[config.mk]
export PLATFORM = ihp-sg13g2
export DESIGN_NAME = dbg_hart_run_ctrl
export DESIGN_NICKNAME = d
export VERILOG_FILES = /design/src/rtl/dbg_run_ctrl_pkg.sv /design/src/rtl/dbg_sat_counter.sv /design/src/rtl/dbg_hart_run_ctrl.sv
export SDC_FILE = /design/constraint.sdc
export NUM_CORES = 1
export LEC_CHECK = 0
export BUFFER_PORTS_ARGS = -buffer_cell sg13g2_buf_4
export CAP_MARGIN = 20
export CORE_ASPECT_RATIO = 0.75
export CORE_MARGIN = 22
export CORE_UTILIZATION = 50
export CTS_CLUSTER_DIAMETER = 50
export DETAILED_ROUTE_END_ITERATION = 7
export GPL_ROUTABILITY_DRIVEN = 1
export GPL_TIMING_DRIVEN = 0
export HOLD_SLACK_MARGIN = 0.02
export MAX_ROUTING_LAYER = Metal4
export PLACE_DENSITY = 0.76
export SLEW_MARGIN = 20
export SYNTH_ARGS = -nofsm -noshare
export SYNTH_HDL_FRONTEND = slang
export SYNTH_HIERARCHICAL = 1
export SYNTH_SLANG_ARGS = --single-unit
export TNS_END_PERCENT = 50
[constraint.sdc]
create_clock -name clock -period 2.1 [get_ports clock]
set_clock_uncertainty 0.2 [all_clocks]
set_input_delay 0.42 -clock clock [delete_from_list [all_inputs] [get_ports clock]]
set_output_delay 0.42 -clock clock [all_outputs]
set_load 0.01 [all_outputs]
[src/rtl/dbg_run_ctrl_pkg.sv]
// Shared types and defaults for the hart-side debug run-control responder.
package dbg_run_ctrl_pkg;

    typedef enum logic [1:0] {
        ST_RUNNING  = 2'b00,
        ST_HALTING  = 2'b01,
        ST_HALTED   = 2'b10,
        ST_RESUMING = 2'b11
    } run_state_e;

    localparam int unsigned DEFAULT_HALT_TIMEOUT = 1024;
    localparam int unsigned DEFAULT_CNT_W        = 16;

endpackage

[src/rtl/dbg_sat_counter.sv]
// Saturating up-counter with a registered flag that rises on the same edge the count reaches limit.
module dbg_sat_counter #(
    parameter int unsigned CNT_W = 16
) (
    input  logic             clock,
    input  logic             reset,
    input  logic             clear,
    input  logic             enable,
    input  logic [CNT_W-1:0] limit,
    output logic             at_limit
);

    logic [CNT_W-1:0] count_q;
    logic [CNT_W-1:0] count_d;

    always_comb begin
        count_d = count_q;
        if (clear) begin
            count_d = '0;
        end else if (enable && (count_q != limit)) begin
            count_d = count_q + CNT_W'(1);
        end
    end

    // NOTE: sequential state is written with non-blocking assignments only,
    // so every flop samples the pre-edge value of every other flop.
    always_ff @(posedge clock) begin
        if (reset) begin
            count_q  <= '0;
            at_limit <= 1'b0;
        end else begin
            count_q  <= count_d;
            at_limit <= (count_d == limit);
        end
    end

endmodule

[src/rtl/dbg_hart_run_ctrl.sv]
// Hart-side responder turning debug haltreq/resumereq levels into core commands and status.
module dbg_hart_run_ctrl
    import dbg_run_ctrl_pkg::*;
#(
    parameter int unsigned HALT_TIMEOUT = DEFAULT_HALT_TIMEOUT,
    parameter int unsigned CNT_W        = DEFAULT_CNT_W
) (
    input  logic clock,
    input  logic reset,
    input  logic haltreq_i,
    input  logic resumereq_i,
    input  logic core_halted_i,
    output logic hart_halt_o,
    output logic hart_resume_o,
    output logic halted_o,
    output logic running_o,
    output logic resumeack_o,
    output logic unavail_o
);

    localparam logic [CNT_W-1:0] TIMEOUT_LIMIT = CNT_W'(HALT_TIMEOUT);

    run_state_e state_q;
    run_state_e state_d;
    logic       halt_d;
    logic       resume_d;
    logic       resumeack_d;
    logic       cnt_clear;
    logic       cnt_enable;

    // NOTE: every combinational output gets a default before the case so no
    // path leaves it unassigned and no latch is inferred.
    always_comb begin
        state_d     = state_q;
        resumeack_d = resumeack_o;

        unique case (state_q)
            ST_RUNNING: begin
                // A core that entered debug on its own (ebreak) is reported at once.
                if (core_halted_i) begin
                    state_d = ST_HALTED;
                end else if (haltreq_i) begin
                    state_d = ST_HALTING;
                end
            end
            ST_HALTING: begin
                if (core_halted_i) begin
                    state_d = ST_HALTED;
                end else if (!haltreq_i) begin
                    state_d = ST_RUNNING;
                end
            end
            ST_HALTED: begin
                if (resumereq_i && !haltreq_i) begin
                    state_d     = ST_RESUMING;
                    resumeack_d = 1'b0;
                end
            end
            ST_RESUMING: begin
                if (!core_halted_i) begin
                    state_d     = ST_RUNNING;
                    resumeack_d = 1'b1;
                end
            end
            default: state_d = ST_RUNNING;
        endcase

        // Halt command follows the state being entered so it lands one cycle after the request.
        unique case (state_d)
            ST_HALTING: halt_d = 1'b1;
            ST_HALTED:  halt_d = haltreq_i;
            default:    halt_d = 1'b0;
        endcase

        resume_d   = (state_q == ST_HALTED) && (state_d == ST_RESUMING);
        cnt_enable = (state_q == ST_HALTING);
        cnt_clear  = (state_q != ST_HALTING) || (state_d != ST_HALTING);
    end

    always_ff @(posedge clock) begin
        if (reset) begin
            state_q       <= ST_RUNNING;
            hart_halt_o   <= 1'b0;
            hart_resume_o <= 1'b0;
            halted_o      <= 1'b0;
            running_o     <= 1'b1;
            resumeack_o   <= 1'b0;
        end else begin
            state_q       <= state_d;
            hart_halt_o   <= halt_d;
            hart_resume_o <= resume_d;
            halted_o      <= (state_d == ST_HALTED) || (state_d == ST_RESUMING);
            running_o     <= (state_d == ST_RUNNING) || (state_d == ST_HALTING);
            resumeack_o   <= resumeack_d;
        end
    end

    // The counter's registered flag is the unavail status; it clears whenever HALTING is left.
    dbg_sat_counter #(
        .CNT_W (CNT_W)
    ) u_halt_timer (
        .clock    (clock),
        .reset    (reset),
        .clear    (cnt_clear),
        .enable   (cnt_enable),
        .limit    (TIMEOUT_LIMIT),
        .at_limit (unavail_o)
    );

endmodule

[ihp-sg13g2_excerpts/config.mk]
# Excerpt of ihp-sg13g2/config.mk
# The design's config.mk overrides what is set with ?=.
export DONT_USE_CELLS += \
sg13g2_lgcp_1 \
sg13g2_sighold \
sg13g2_slgcp_1 \
sg13g2_dfrbp_2
export CORE_MARGIN ?= 17.5
export PLACE_DENSITY ?= 0.65
export MIN_ROUTING_LAYER    ?= Metal2
export MAX_ROUTING_LAYER    ?= Metal5
[ihp-sg13g2_excerpts/tech.lef]
# Excerpt of ihp-sg13g2/lef/sg13g2_tech.lef
LAYER Metal1
  TYPE ROUTING ;
  DIRECTION HORIZONTAL ;
  PITCH 0.42 ;
  WIDTH 0.16 ;
END Metal1
LAYER Metal2
  TYPE ROUTING ;
  DIRECTION VERTICAL ;
  PITCH 0.48 ;
  WIDTH 0.20 ;
END Metal2
LAYER Metal3
  TYPE ROUTING ;
  DIRECTION HORIZONTAL ;
  PITCH 0.42 ;
  WIDTH 0.20 ;
END Metal3
LAYER Metal4
  TYPE ROUTING ;
  DIRECTION VERTICAL ;
  PITCH 0.48 ;
  WIDTH 0.20 ;
END Metal4
LAYER Metal5
  TYPE ROUTING ;
  DIRECTION HORIZONTAL ;
  PITCH 0.42 ;
  WIDTH 0.20 ;
END Metal5
# Excerpt of ihp-sg13g2/lef/sg13g2_stdcell.lef
SITE CoreSite
  CLASS CORE ;
  SIZE 0.48 BY 3.78 ;
END CoreSite
[ihp-sg13g2_excerpts/setRC.tcl]
# Excerpt of ihp-sg13g2/setRC.tcl
# Resistance in kohm and capacitance in pF, per um of wire. Final timing uses extracted values instead.
set_layer_rc -layer Metal2 -resistance 2.53519E-03 -capacitance 1.69121E-04
set_layer_rc -layer Metal3 -resistance 1.54329E-03 -capacitance 1.82832E-04
set_layer_rc -layer Metal4 -resistance 6.31424E-04 -capacitance 1.66454E-04
set_layer_rc -layer Metal5 -resistance 6.84051E-04 -capacitance 8.57431E-05
set_wire_rc -signal -resistance 2.07259E-03 -capacitance 1.73072E-04
set_wire_rc -clock -resistance 2.48603E-03 -capacitance 1.44812E-04
[ihp-sg13g2_excerpts/cells.lib]
/* Parts of the Liberty data used for synthesis and timing (excerpt, values as in the source). It
   holds, for a selection of cell families, the type with the most instances after synthesis of run
   1. It also covers part of the worst setup path after layout of run 1. Delay tables are given for
   some arcs of that path. Of an arc's conditions, only those that set its delay on the path are
   kept. Everything else is left out. */
/* ihp-sg13g2/lib/sg13g2_stdcell_typ_1p20V_25C.lib */
library (sg13g2_stdcell_typ_1p20V_25C) {
  delay_model : table_lookup;
  capacitive_load_unit (1,pf);
  leakage_power_unit : "1pW";
  time_unit : "1ns";
  voltage_unit : "1V";
  nom_temperature : 25;
  nom_voltage : 1.2;
  operating_conditions (sg13g2_stdcell_typ_1p20V_25C) {
    process : 1;
    temperature : 25;
    voltage : 1.2;
  }
  lu_table_template (TIMING_DELAY_7x7ds1) {
    variable_1 : input_net_transition;
    variable_2 : total_output_net_capacitance;
  }
  cell (sg13g2_dfrbpq_1) {
    area : 48.9888;
    cell_leakage_power : 510.516;
    pin (Q) {
      direction : "output";
      function : "IQ";
    }
    pin (CLK) {
      direction : "input";
      capacitance : 0.00276968;
      rise_capacitance : 0.00296935;
      fall_capacitance : 0.00253673;
    }
    pin (D) {
      direction : "input";
      capacitance : 0.00141962;
      rise_capacitance : 0.00140953;
      fall_capacitance : 0.00142972;
    }
    pin (RESET_B) {
      direction : "input";
      capacitance : 0.00508666;
      rise_capacitance : 0.00509659;
      fall_capacitance : 0.00507838;
    }
    ff (IQ,IQN) {
      clear : "RESET_B'";
      clocked_on : "CLK";
      next_state : "D";
    }
  }
  cell (sg13g2_dfrbpq_2) {
    area : 50.8032;
    pin (Q) {
      direction : "output";
      function : "IQ";
      timing () {
        related_pin : "CLK";
        timing_sense : non_unate;
        timing_type : rising_edge;
        cell_rise (TIMING_DELAY_7x7ds1) {
          index_1 ("0.0186, 0.0966, 0.174, 0.3294, 0.6408, 1.263, 2.5074");
          index_2 ("0.001, 0.0468, 0.078, 0.1296, 0.216, 0.36, 0.6");
          values ( \
            "0.167479, 0.239245, 0.282804, 0.354412, 0.474129, 0.673521, 1.006", \
            "0.205028, 0.276785, 0.320311, 0.392013, 0.511729, 0.711206, 1.04357", \
            "0.230715, 0.302456, 0.345941, 0.417511, 0.537241, 0.736556, 1.0695", \
            "0.269105, 0.340814, 0.384362, 0.455974, 0.575667, 0.774967, 1.10725", \
            "0.3243, 0.396061, 0.439583, 0.511148, 0.630938, 0.830225, 1.16242", \
            "0.400433, 0.47233, 0.515871, 0.587529, 0.707205, 0.906748, 1.23883", \
            "0.502744, 0.575123, 0.618683, 0.690349, 0.810033, 1.00941, 1.34157" \
          );
        }
      }
    }
    pin (CLK) {
      direction : "input";
      capacitance : 0.00277906;
      rise_capacitance : 0.00297907;
      fall_capacitance : 0.00254571;
    }
    pin (D) {
      direction : "input";
      capacitance : 0.00142328;
      rise_capacitance : 0.00141333;
      fall_capacitance : 0.00143324;
    }
    pin (RESET_B) {
      direction : "input";
      capacitance : 0.00513072;
      rise_capacitance : 0.00514108;
      fall_capacitance : 0.00512209;
    }
    ff (IQ,IQN) {
      clear : "RESET_B'";
      clocked_on : "CLK";
      next_state : "D";
    }
  }
  cell (sg13g2_inv_1) {
    area : 5.4432;
    cell_leakage_power : 63.0032;
    pin (Y) {
      direction : "output";
      function : "!(A)";
    }
    pin (A) {
      direction : "input";
      capacitance : 0.00286745;
      rise_capacitance : 0.0029192;
      fall_capacitance : 0.00281571;
    }
  }
  cell (sg13g2_nand2_1) {
    area : 7.2576;
    cell_leakage_power : 81.2456;
    pin (Y) {
      direction : "output";
      function : "!(A*B)";
    }
    pin (A) {
      direction : "input";
      capacitance : 0.00288593;
      rise_capacitance : 0.00292764;
      fall_capacitance : 0.00284422;
    }
    pin (B) {
      direction : "input";
      capacitance : 0.00297812;
      rise_capacitance : 0.00309603;
      fall_capacitance : 0.0028602;
    }
  }
  cell (sg13g2_nor2_1) {
    area : 7.2576;
    cell_leakage_power : 82.9235;
    pin (Y) {
      direction : "output";
      function : "!(A+B)";
    }
    pin (A) {
      direction : "input";
      capacitance : 0.00304068;
      rise_capacitance : 0.00301218;
      fall_capacitance : 0.00306918;
    }
    pin (B) {
      direction : "input";
      capacitance : 0.00291906;
      rise_capacitance : 0.00299277;
      fall_capacitance : 0.00284534;
    }
  }
  cell (sg13g2_nor4_2) {
    area : 21.7728;
    pin (Y) {
      direction : "output";
      function : "!(A+B+C+D)";
      timing () {
        related_pin : "D";
        timing_sense : negative_unate;
        timing_type : combinational;
        cell_fall (TIMING_DELAY_7x7ds1) {
          index_1 ("0.0186, 0.0966, 0.174, 0.3294, 0.6408, 1.263, 2.5074");
          index_2 ("0.001, 0.0468, 0.078, 0.1296, 0.216, 0.36, 0.6");
          values ( \
            "0.023581, 0.0761434, 0.110627, 0.167645, 0.263054, 0.422073, 0.687013", \
            "0.047281, 0.122949, 0.160202, 0.218223, 0.313635, 0.47254, 0.737584", \
            "0.0596324, 0.158041, 0.201597, 0.26487, 0.362754, 0.521926, 0.786741", \
            "0.0744208, 0.210536, 0.266184, 0.342578, 0.452531, 0.618445, 0.884084", \
            "0.0919074, 0.287068, 0.363486, 0.464605, 0.601624, 0.793689, 1.07719", \
            "0.108219, 0.390456, 0.50106, 0.640738, 0.827229, 1.07294, 1.41183", \
            "0.114653, 0.515168, 0.6792, 0.885989, 1.14629, 1.48738, 1.93068" \
          );
        }
      }
    }
    pin (A) {
      direction : "input";
      capacitance : 0.00575888;
      rise_capacitance : 0.00569235;
      fall_capacitance : 0.0058254;
    }
    pin (B) {
      direction : "input";
      capacitance : 0.00571716;
      rise_capacitance : 0.00569981;
      fall_capacitance : 0.0057345;
    }
    pin (C) {
      direction : "input";
      capacitance : 0.00567206;
      rise_capacitance : 0.00570015;
      fall_capacitance : 0.00564397;
    }
    pin (D) {
      direction : "input";
      capacitance : 0.00553397;
      rise_capacitance : 0.00571868;
      fall_capacitance : 0.00534926;
    }
  }
  cell (sg13g2_xor2_1) {
    area : 14.5152;
    cell_leakage_power : 184.817;
    pin (X) {
      direction : "output";
      function : "(A^B)";
      timing () {
        related_pin : "B";
        timing_sense : positive_unate;
        timing_type : combinational;
        when : "!A";
        cell_fall (TIMING_DELAY_7x7ds1) {
          index_1 ("0.0186, 0.0966, 0.174, 0.3294, 0.6408, 1.263, 2.5074");
          index_2 ("0.001, 0.0234, 0.039, 0.0648, 0.108, 0.18, 0.3");
          values ( \
            "0.0809645, 0.141876, 0.177067, 0.234528, 0.330408, 0.490294, 0.756544", \
            "0.112178, 0.174534, 0.210026, 0.267472, 0.363279, 0.522967, 0.78912", \
            "0.133433, 0.197358, 0.233275, 0.290774, 0.386687, 0.546587, 0.812502", \
            "0.163567, 0.230612, 0.266597, 0.324382, 0.420676, 0.5805, 0.846538", \
            "0.203263, 0.277128, 0.313833, 0.37142, 0.467291, 0.6271, 0.893498", \
            "0.253888, 0.337879, 0.376417, 0.43392, 0.530161, 0.689753, 0.955462", \
            "0.313236, 0.417072, 0.460775, 0.52154, 0.618794, 0.779204, 1.04564" \
          );
        }
      }
    }
    pin (A) {
      direction : "input";
      capacitance : 0.00574527;
      rise_capacitance : 0.00581365;
      fall_capacitance : 0.00567688;
    }
    pin (B) {
      direction : "input";
      capacitance : 0.00513561;
      rise_capacitance : 0.00521677;
      fall_capacitance : 0.00505445;
    }
  }
}
# --- Use of the excerpt's cells after synthesis of run 1 ---
synth_cell_usage:
  columns: ["cell", "count", "area_um2"]
  rows:
  - ["nor2_1", 36, 261.3]
  - ["dfrbpq_1", 23, 1126.7]
  - ["xor2_1", 22, 319.3]
  - ["inv_1", 16, 87.1]
  - ["nand2_1", 15, 108.9]
  - ["nor4_2", 2, 43.5]
  - ["types not in the excerpt (28)", 138, 1563.8]
  - ["all cells", 252, 3510.7]

# --- Worst setup path after layout of run 1, arc by arc ---
# Extracted parasitics: loads include the wires, and delays are computed at the effective capacitance, not at the whole load.
layout_path_start:
  path_type: "register to register"
  launch_clk_at_ns: 0.1877
layout_arcs:
  columns: ["cell", "pins", "edges", "input_wire_delay_ns", "in_slew_ns", "load_cap_pF", "cell_delay_ns"]
  rows:
  - ["dfrbpq_2", "CLK -> Q", "rise -> rise", 0.0000, 0.0414, 0.0170, 0.2033]
  - ["nor2b_2", "B_N -> Y", "rise -> rise", 0.0004, 0.0472, 0.0117, 0.1242]
  - ["and4_2", "A -> X", "rise -> rise", 0.0001, 0.0696, 0.0243, 0.2136]
  - ["nand3_1", "C -> Y", "rise -> fall", 0.0004, 0.0829, 0.0074, 0.1185]
  - ["buf_2", "A -> X", "fall -> fall", 0.0001, 0.1018, 0.0109, 0.1124]
  - ["a21oi_2", "B1 -> Y", "fall -> rise", 0.0002, 0.0315, 0.0138, 0.0833]
  - ["buf_8", "A -> X", "rise -> rise", 0.0001, 0.0820, 0.0136, 0.0916]
  - ["buf_8", "A -> X", "rise -> rise", 0.0002, 0.0233, 0.0414, 0.0738]
  - ["nand4_1", "D -> Y", "rise -> fall", 0.0006, 0.0329, 0.0126, 0.1804]
  - ["xor2_1", "B -> X", "fall -> fall", 0.0001, 0.1760, 0.0076, 0.1528]
  - ["a21o_1", "A1 -> X", "fall -> fall", 0.0000, 0.0870, 0.0048, 0.1291]
  - ["a221oi_1", "B2 -> Y", "fall -> rise", 0.0000, 0.0325, 0.0108, 0.2002]
  - ["nor4_2", "D -> Y", "rise -> fall", 0.0002, 0.1961, 0.0050, 0.0708]
layout_path_end:
  arrival_ns: 1.9440
  t_required_ns: 1.9716
  slack_ns: 0.0276

==> flow_summary.toml, run 1 <==
[hold_path]
hp-start = "resumeack_o"
holdPathStages = 2
hold_class = "flip-flop to flip-flop"

[job]
max-cap-violations = 0

[clocking]
holdBufCountCts = 0
htreeDepth = 2
cts_root_buffer = "buf_4"
max-clock-path-buffers = 2
insertion_delay_ns = 0.20
cts_made_buffers = 5
cts_tree = "built"
clkSlewWorstSetupHoldPaths_ns = 0.04
clock_sinks = 23

[timing]
rsz0062_at_grt = "true"
maxSlewHeadroom = 0.903
fin_setup_tns_ns = 0
slew_violations = 0
finalHoldViolCount = 0
drv_fanout = 0
post-route-min-period_ns = 2.07
tightest_slew_ns = 0.244
period_share = 0.987
setup_viol = 0
max_freq_ghz = 0.483

[power_and_ir_drop]
fin_total_pwr_mw = 0.868
leakagePower_nw = 160
p_per_area_nw_per_um2 = 188
ir_worst_vdd_mv = 1.65

[cells_and_area]
num-fill-cells = 383
final_area_sq_um = 4630
final_layout_size_suffix_gt1_frac = 0.111
nNetsFinal = 384
antennaDiodeCount = 0
synthToLayoutAreaGrowth_pct = 31.8

[route]
viasPerCell = 4.94
drc = 0
dr.pass1.iters = 4
wirelength_metal2_um = 3400
wl_metal4_um = 217
wl_per_cell_um = 17.3
ant_nets = 0
wl_metal3_um = 2910
drt-total-wl_um = 6520
vias = 1866
drtIter0Drc = 103

[grt]
track_usage = 0.0753
antenna_found_initial = 0
grt_pass1_wl_um = 10400
grt_max_degree = 9
overflow = 0
grt_pass1_vias = 1863

[floorplan]
die-area_sq_um = 16400
core_sq_um = 6930
ioPinCount = 11
initial_core_util = 0.507
die_h_um = 117
well_tap_count = 0
rows = 19
die_w_um = 141

[synth]
synth_cell_types = 34
yosysSeqAreaShare = 0.321
synth_cells = 252
synth-seq-cells = 23
netlist_area_sq_um = 3510
yosys_warnings = 4
synth.avg_cell_area_sq_um = 13.9

[setup_path]
startpoint = "state_q[0]"
worstSetupEndpointType = "flip-flop"
r2r_start = "state_q[0]"
critical_path_buf_inv_count = 3
worst-r2r-cell-count = 12
cp_cell_sequence = "nor2b_2 > and4_2 > nand3_1 > buf_2 > a21oi_2 > buf_8 > buf_8 > nand4_1 > xor2_1 > a21o_1 > a221oi_1 > nor4_2"
worst_path_largest_cell_delay_ns = 0.21
cpMaxStageDelayCell = "and4_2"
critPathKind = "flip-flop to flip-flop"
cp.required_ns = 1.97
path_common_cell = "buf_8"
critical_path.top_delay_family = "simple AND/OR/NAND/NOR gates"
crit_fanout = 8
crit_cells = 12
start_kind = "flip-flop"
crit_arrival_ns = 1.94

[placed_design]
detailed_place_hpwl_um = 4940
place_area_sq_um = 4290
place.gp.congestion = 0.553
port-buffer-count = 10

[status]
status = "finished, final reports clean"
## kinds of logic after synthesis
| family | share of synthesized area |
|---|---|
| xor gates and xnor gates | 0.157 |
| and+or+nand+nor | 0.309 |
| other | 0.00620 |
| DFF | 0.321 |
| muxes | 0.0413 |
| buffers and inverters | 0.0620 |
| AOI/OAI and AO/OA | 0.104 |
## layout make-up
type	instances	area, sq um	area share
clock buffer	5	72.6	0.0157
inverter	16	87.1	0.0188
buffer	9	116	0.0251
sequential	23	1130	0.245
multi-input combinational	200	2200	0.475
clock inverter	1	5.44	0.00118
timing repair buffer	39	397	0.0859
tie	85	617	0.133
## flip-flops by register name, indices dropped and copies added (netlist names)
signal and cells:
halted_o 1, hart_halt_o 1, hart_resume_o 1, resumeack_o 1, running_o 1, state_q 1, u_halt_timer/at_limit 1, u_halt_timer/count_q 16
## cells in the final DEF (no fill, tap or decap), types with 3 or more instances in the layout
master,n
a21o_1,3
nand3_1,9
xor2_1,22
nand2b_1,7
nand4_1,3
buf_4,15
xnor2_1,16
mux2_1,8
or2_1,3
nor3_1,7
nor2_1,36
tiehi,26
nand2_1,15
dfrbpq_2,3
nor4_1,6
a22oi_1,5
tielo,59
and3_1,3
nor2b_1,12
nor4_2,5
buf_2,6
buf_1,27
a221oi_1,4
o21ai_1,8
buf_8,5
a21oi_1,13
dfrbpq_1,20
inv_1,17
## power breakdown
part | switching (mW) | total, mW | internal, mW
logic | 0.0448 | 0.0782 | 0.0334
registers | 0.00291 | 0.599 | 0.597
clock network | 0.101 | 0.190 | 0.0894
total | 0.148 | 0.868 | 0.719
## timing repair
item / 4_1_cts / 5_1_grt
resized for setup: 8 / 16
setup buffers: 13 / 10
cloned: 0 / 0
pin swaps: 5 / 15
endpoints found under the setup margin: 11 / 9
## worst paths after layout
check / end / slack [ns]
min: resumeack_o / 0.12
max: u_halt_timer/at_limit / 0.03
max reg2reg: u_halt_timer/at_limit / 0.03
min reg2reg: resumeack_o / 0.12
## cells in the mapped netlist (all sizes together)
cell type,number,area [sq um]
nor4,11,142
mux2,8,145
a21oi,15,142
a22oi,5,54.2
inv,16,87.1
xor2,22,319
xnor2,16,232
nor2b,13,118
nand3b,1,12.7
or3,2,25.4
nand3,9,81.6
and3,3,38.1
o21ai,8,72.6
nand2b,8,78.0
nor3,8,72.6
nor2,36,261
buf,10,131
and2,3,27.2
nand2,15,109
and4,3,43.5
tielo,1,7.26
a221oi,4,58.1
or2,3,27.2
a21o,3,38.1
tiehi,2,14.5
dfrbpq,23,1130
nand4,3,32.7
or4,1,14.5
## stage by stage
stage / setup slack, ns / util / hold slack (ns) / std cells
2_1_floorplan: 0.151 / - / 0.0943 / 334
3_3_place_gp: -0.170 / 0.614 / 0.0990 / 344
3_5_place_dp: -0.366 / 0.620 / 0.105 / 350
4_1_cts: -0.0671 / 0.647 / 0.118 / 369
5_1_grt: -0.0717 / 0.668 / 0.142 / 378
6_report: 0.0276 / 0.668 / 0.121 / 378
## metal layers
metal / track usage / part of all wire
Metal4: 0 / 0.033
Metal2: 0.131 / 0.52
Metal5: - / 0
Metal3: 0.0908 / 0.45
## worst register-to-register path: stages (launching register included)
cell      delay, ns
dfrbpq_2       0.20
nor2b_2        0.12
and4_2         0.21
nand3_1        0.12
buf_2          0.11
a21oi_2        0.08
buf_8          0.09
buf_8          0.07
nand4_1        0.18
xor2_1         0.15
a21o_1         0.13
a221oi_1       0.20
nor4_2         0.07
(Power assumes the default switching activity.)
==> run 2: changes to the inputs <==
--- a/config.mk
+++ b/config.mk
@@ -18,3 +18,3 @@
 export MAX_ROUTING_LAYER = Metal4
-export PLACE_DENSITY = 0.76
+export PLACE_DENSITY = 0.68
 export SLEW_MARGIN = 20
--- a/constraint.sdc
+++ b/constraint.sdc
@@ -4,2 +4,2 @@
 set_output_delay 0.42 -clock clock [all_outputs]
-set_load 0.01 [all_outputs]
+set_load 0.005 [all_outputs]
==> run 2 against run 1 <==
  * Die area unchanged
  * Clock power rose by 3%
  * Routed wire length fell by 1.1%
  * Core utilization is 0.55 points lower
  * Worst hold slack got worse by 0.0043 ns
  * Worst setup slack gained 0.065 ns
  * Cell area decreased by 0.82%
  * Critical path type unchanged
  * Largest cell class unchanged
  * Highest routed layer unchanged
==> flow_summary.toml, run 2 (synthesized netlist as in run 1, its figures left out) <==
[route]
vias = 1767
wl_metal3_um = 2970
drt-total-wl_um = 6450
dr.pass1.iters = 4
wl_per_cell_um = 17.5
viasPerCell = 4.79
topRoutingLayerUsed = "Metal4"
drtIter0Drc = 48
wl_metal4_um = 226
ant_nets = 0
wirelength_metal2_um = 3260
drc = 0

[setup_path]
crit_fanout = 8
critical_path_buf_inv_count = 3
cpMaxStageDelayCell = "dfrbpq_2"
critical_path.top_delay_family = "simple AND/OR/NAND/NOR gates"
start_kind = "flip-flop"
worst_path_largest_cell_delay_ns = 0.22
cp.required_ns = 1.96
worstSetupEndpointType = "flip-flop"
cp_cell_sequence = "buf_16 > xor2_1 > nor4_2 > and4_1 > a21oi_2 > buf_8 > buf_16 > nand2_2 > a221oi_1 > o21ai_1 > nand4_1 > nor4_2"
crit_arrival_ns = 1.86
critPathKind = "flip-flop to flip-flop"

[timing]
tightest_slew_ns = 0.204
setup_viol = 0
fin_setup_tns_ns = 0
finalHoldViolCount = 0
maxSlewHeadroom = 0.919
max_freq_ghz = 0.498
slew_violations = 0
post-route-min-period_ns = 2.01
drv_fanout = 0
period_share = 0.956
rsz0062_at_grt = "true"

[cells_and_area]
nNetsFinal = 375
final_area_sq_um = 4590
layout_common_cells = "tielo (59), nor2_1 (35), tiehi (26)"
final_common_cell = "tielo"
synthToLayoutAreaGrowth_pct = 30.7
regMostFlops = "u_halt_timer/count_q"
num-fill-cells = 374
final_layout_size_suffix_gt1_frac = 0.106
antennaDiodeCount = 0
seq_area_sq_um = 1130
fin_util = 0.662
largest_register_ffs = 16
multi_input_area_sq_um = 2180

[clocking]
htreeDepth = 2
max-clock-path-buffers = 2
insertion_delay_ns = 0.20
holdBufCountCts = 0
cts_tree = "built"
cts_root_buffer = "buf_4"
clkSlewWorstSetupHoldPaths_ns = 0.05
cts_made_buffers = 5
clock_sinks = 23

[floorplan]
core_sq_um = 6930
rows = 19
die-area_sq_um = 16400
die_w_um = 141
initial_core_util = 0.507
well_tap_count = 0
ioPinCount = 11
die_h_um = 117

[power_and_ir_drop]
ir_worst_vdd_mv = 3.27
fin_total_pwr_mw = 0.870
p_per_area_nw_per_um2 = 190
leakagePower_nw = 164

[placed_design]
detailed_place_hpwl_um = 4850
place_area_sq_um = 4290
port-buffer-count = 10
place.gp.congestion = 0.553

[grt]
antenna_found_initial = 0
grt_pass1_wl_um = 9990
track_usage = 0.0744
grt_max_degree = 9
grt_pass1_vias = 1806
overflow = 0

[status]
status = "finished, final reports clean"

[hold_path]
hold_class = "flip-flop to flip-flop"

[job]
max-cap-violations = 0
-- run 2: final timing paths --
check | slack [ns] | endpoint | cells after the start | from
setup reg to reg | 0.09 | u_halt_timer/at_limit | 12 | u_halt_timer/count_q[5]
hold reg to reg | 0.12 | resumeack_o | 2 | resumeack_o
setup / recovery | 0.09 | u_halt_timer/at_limit | 12 | u_halt_timer/count_q[5]
hold / removal | 0.12 | resumeack_o | 2 | resumeack_o
-- run 2: layout make-up --
class	count	share of cell area
Multi-Input combinational cell	200	0.476
Sequential cell	23	0.247
Tie cell	85	0.134
Timing Repair Buffer	31	0.0830
Buffer	8	0.0237
Inverter	16	0.0190
Clock buffer	5	0.0158
Clock inverter	1	0.00119
-- run 2: layer usage --
layer,up-vias,track usage
Metal5,-,-
Metal4,0,0
Metal3,40,0.0936
Metal2,709,0.124
Metal1,1018,-
-- run 2: what timing repair did --
| action | 4_1_cts | 5_1_grt |
|---|---|---|
| pin swaps | 7 | 15 |
| gates resized for setup | 8 | 15 |
| setup buffers | 6 | 9 |
| cloned | 0 | 0 |
| endpoints found under the setup margin | 11 | 9 |
-- run 2: through the flow --
stage	setup WS, ns	hold slack [ns]	instances
floorplan	0.152	0.0905	334
global placement	-0.219	0.104	344
detailed placement	-0.423	0.107	350
CTS	-0.0105	0.122	362
global route	-0.0296	0.155	369
finish	0.0930	0.117	369
-- run 2: worst min-delay path: stages (launching register included) --
cell and delay [ns]:
dfrbpq_1 0.20, a21oi_1 0.05, nor4_1 0.04
-- run 2: power breakdown --
| part | total, mW | switching (mW) | internal, mW |
|---|---|---|---|
| Sequential | 0.599 | 0.00296 | 0.596 |
| Clock | 0.195 | 0.106 | 0.0895 |
| Combinational | 0.0756 | 0.0430 | 0.0326 |
==> run 3: changes to the inputs <==
Settings changed: BUFFER_PORTS_ARGS -buffer_cell sg13g2_buf_4 to -buffer_cell sg13g2_buf_2.
==> run 3 against run 2 <==
  * Cell count increased by 0.81%
  * Clock power about the same
  * Routed wire length increased by 0.46%
  * Largest power group unchanged
  * Die area unchanged
  * Worst hold slack got worse by 0.0028 ns
  * Count of clock-buffer cells in the layout unchanged
==> flow_summary.toml, run 3 (synthesized netlist as in run 1, its figures left out) <==
[status]
status = "finished, final reports clean"

[timing]
setup_viol = 0
slew_violations = 0
max_freq_ghz = 0.492
maxSlewHeadroom = 0.909
fin_setup_tns_ns = 0
post-route-min-period_ns = 2.03
rsz0062_at_grt = "true"
period_share = 0.969
finalHoldViolCount = 0
tightest_slew_ns = 0.229
drv_fanout = 0

[power_and_ir_drop]
power_frac_seq = 0.690
p_per_area_nw_per_um2 = 191
p_switching_mw = 0.152
p_int_mw = 0.715
pwr-share-comb = 0.084
switching_share = 0.176
leakagePower_nw = 158
fin_total_pwr_mw = 0.868
p_clk_frac = 0.226
ir_worst_vdd_mv = 1.74

[cells_and_area]
antennaDiodeCount = 0
regMostFlops = "u_halt_timer/count_q"
layout_common_cells = "tielo (59), nor2_1 (34), tiehi (26)"
num-fill-cells = 399
nNetsFinal = 378
synthToLayoutAreaGrowth_pct = 29.6
largest_register_ffs = 16
final_cells = 372
final_common_cell = "tielo"
final_layout_size_suffix_gt1_frac = 0.108

[route]
vias = 1761
wl_per_cell_um = 17.4
drc = 0
dr.pass1.iters = 4
viasPerCell = 4.73
drtIter0Drc = 54
drt-total-wl_um = 6480
ant_nets = 0

[setup_path]
worst-r2r-cell-count = 12
r2r_start = "u_halt_timer/count_q[5]"
crit_arrival_ns = 1.89
critPathKind = "flip-flop to flip-flop"
crit_end = "u_halt_timer/at_limit"
crit_fanout = 8
start_kind = "flip-flop"
cp.required_ns = 1.95
reg2reg_setup_slack_ns = 0.07
worstSetupEndpointType = "flip-flop"
startpoint = "u_halt_timer/count_q[5]"
rr_endpoint = "u_halt_timer/at_limit"

[grt]
grt_util_metal2 = 0.126
overflow = 0
metal4_usage = 0
grt_max_degree = 9
grt_pass1_vias = 1819
busiest_layer = "Metal2"
antenna_found_initial = 0
grt_pass1_wl_um = 10300
grt_use_metal3 = 0.0970
track_usage = 0.0764

[floorplan]
die-area_sq_um = 16400
die_w_um = 141
well_tap_count = 0
die_h_um = 117
rows = 19
initial_core_util = 0.507
ioPinCount = 11
core_sq_um = 6930

[placed_design]
detailed_place_hpwl_um = 4940
port-buffer-count = 10
placed_cells = 350
place.gp.congestion = 0.553

[clocking]
htreeDepth = 2
insertion_delay_ns = 0.20
cts_root_buffer = "buf_4"
clkSlewWorstSetupHoldPaths_ns = 0.05
holdBufCountCts = 0
clock_sinks = 23
cts_tree = "built"
cts_made_buffers = 5
max-clock-path-buffers = 2

[job]
max-cap-violations = 0

[hold_path]
hold_class = "flip-flop to flip-flop"
-- run 3: critical path: stages, from the launching register on --
cell,delay [ns]
dfrbpq_2,0.19
buf_8,0.08
buf_8,0.08
xor2_1,0.14
nor4_2,0.15
and4_1,0.20
a21oi_2,0.09
and2_1,0.09
buf_1,0.13
xnor2_1,0.14
nor4_1,0.16
a221oi_1,0.09
nor4_2,0.15
-- run 3: through the flow --
| step | utilization | hold WS (ns) | setup slack [ns] | instance area (sq um) |
|---|---|---|---|---|
| floorplan | - | 0.0905 | 0.152 | 4110 |
| global placement | 0.606 | 0.0982 | -0.223 | 4200 |
| detailed placement | 0.612 | 0.105 | -0.409 | 4240 |
| CTS | 0.633 | 0.114 | 0.00657 | 4390 |
| global route | 0.656 | 0.147 | -0.0326 | 4550 |
| finish | 0.656 | 0.114 | 0.0661 | 4550 |
-- run 3: final cells by class --
type	count	area, sq um	area share
multi-input combinational	200	2180	0.480
sequential	23	1130	0.249
tie	85	617	0.136
timing repair buffer	33	318	0.0698
buffer	9	132	0.0291
inverter	16	87.1	0.0191
clock buffer	5	72.6	0.0160
clock inverter	1	5.44	0.00120
-- run 3: worst min-delay path by stage --
| stage | to | from | cells after the start |
|---|---|---|---|
| after floorplan | resumeack_o | resumeack_o | 2 |
| after global placement | resumeack_o | resumeack_o | 2 |
| after detailed placement | resumeack_o | resumeack_o | 2 |
| after CTS | hart_halt_o | state_q[0] | 1 |
| after global routing | hart_halt_o | halted_o | 1 |
| final | hart_halt_o | halted_o | 1 |
-- run 3: routing by layer --
metal / routed length [um] / vias up / part of all wire
Metal1: - / 1025 / -
Metal2: 3450 / 721 / 0.53
Metal3: 2990 / 15 / 0.46
Metal4: 44 / 0 / 0.0068
Metal5: 0 / - / 0
-- run 3: repair_timing --
action                     4_1_cts  5_1_grt
setup buffers                    6       11
gates resized for setup          9       13
pin swaps                       10       13
setup endpoints to repair       11        9
-- run 3: power by group through the flow --
stage	logic [mW]	registers, mW	clock network (mW)
after floorplan	0.0491	0.606	0
after global placement	0.0635	0.606	0
after detailed placement	0.0641	0.607	0
after CTS	0.0662	0.599	0.201
after global routing	0.0832	0.598	0.217
final	0.0731	0.599	0.196
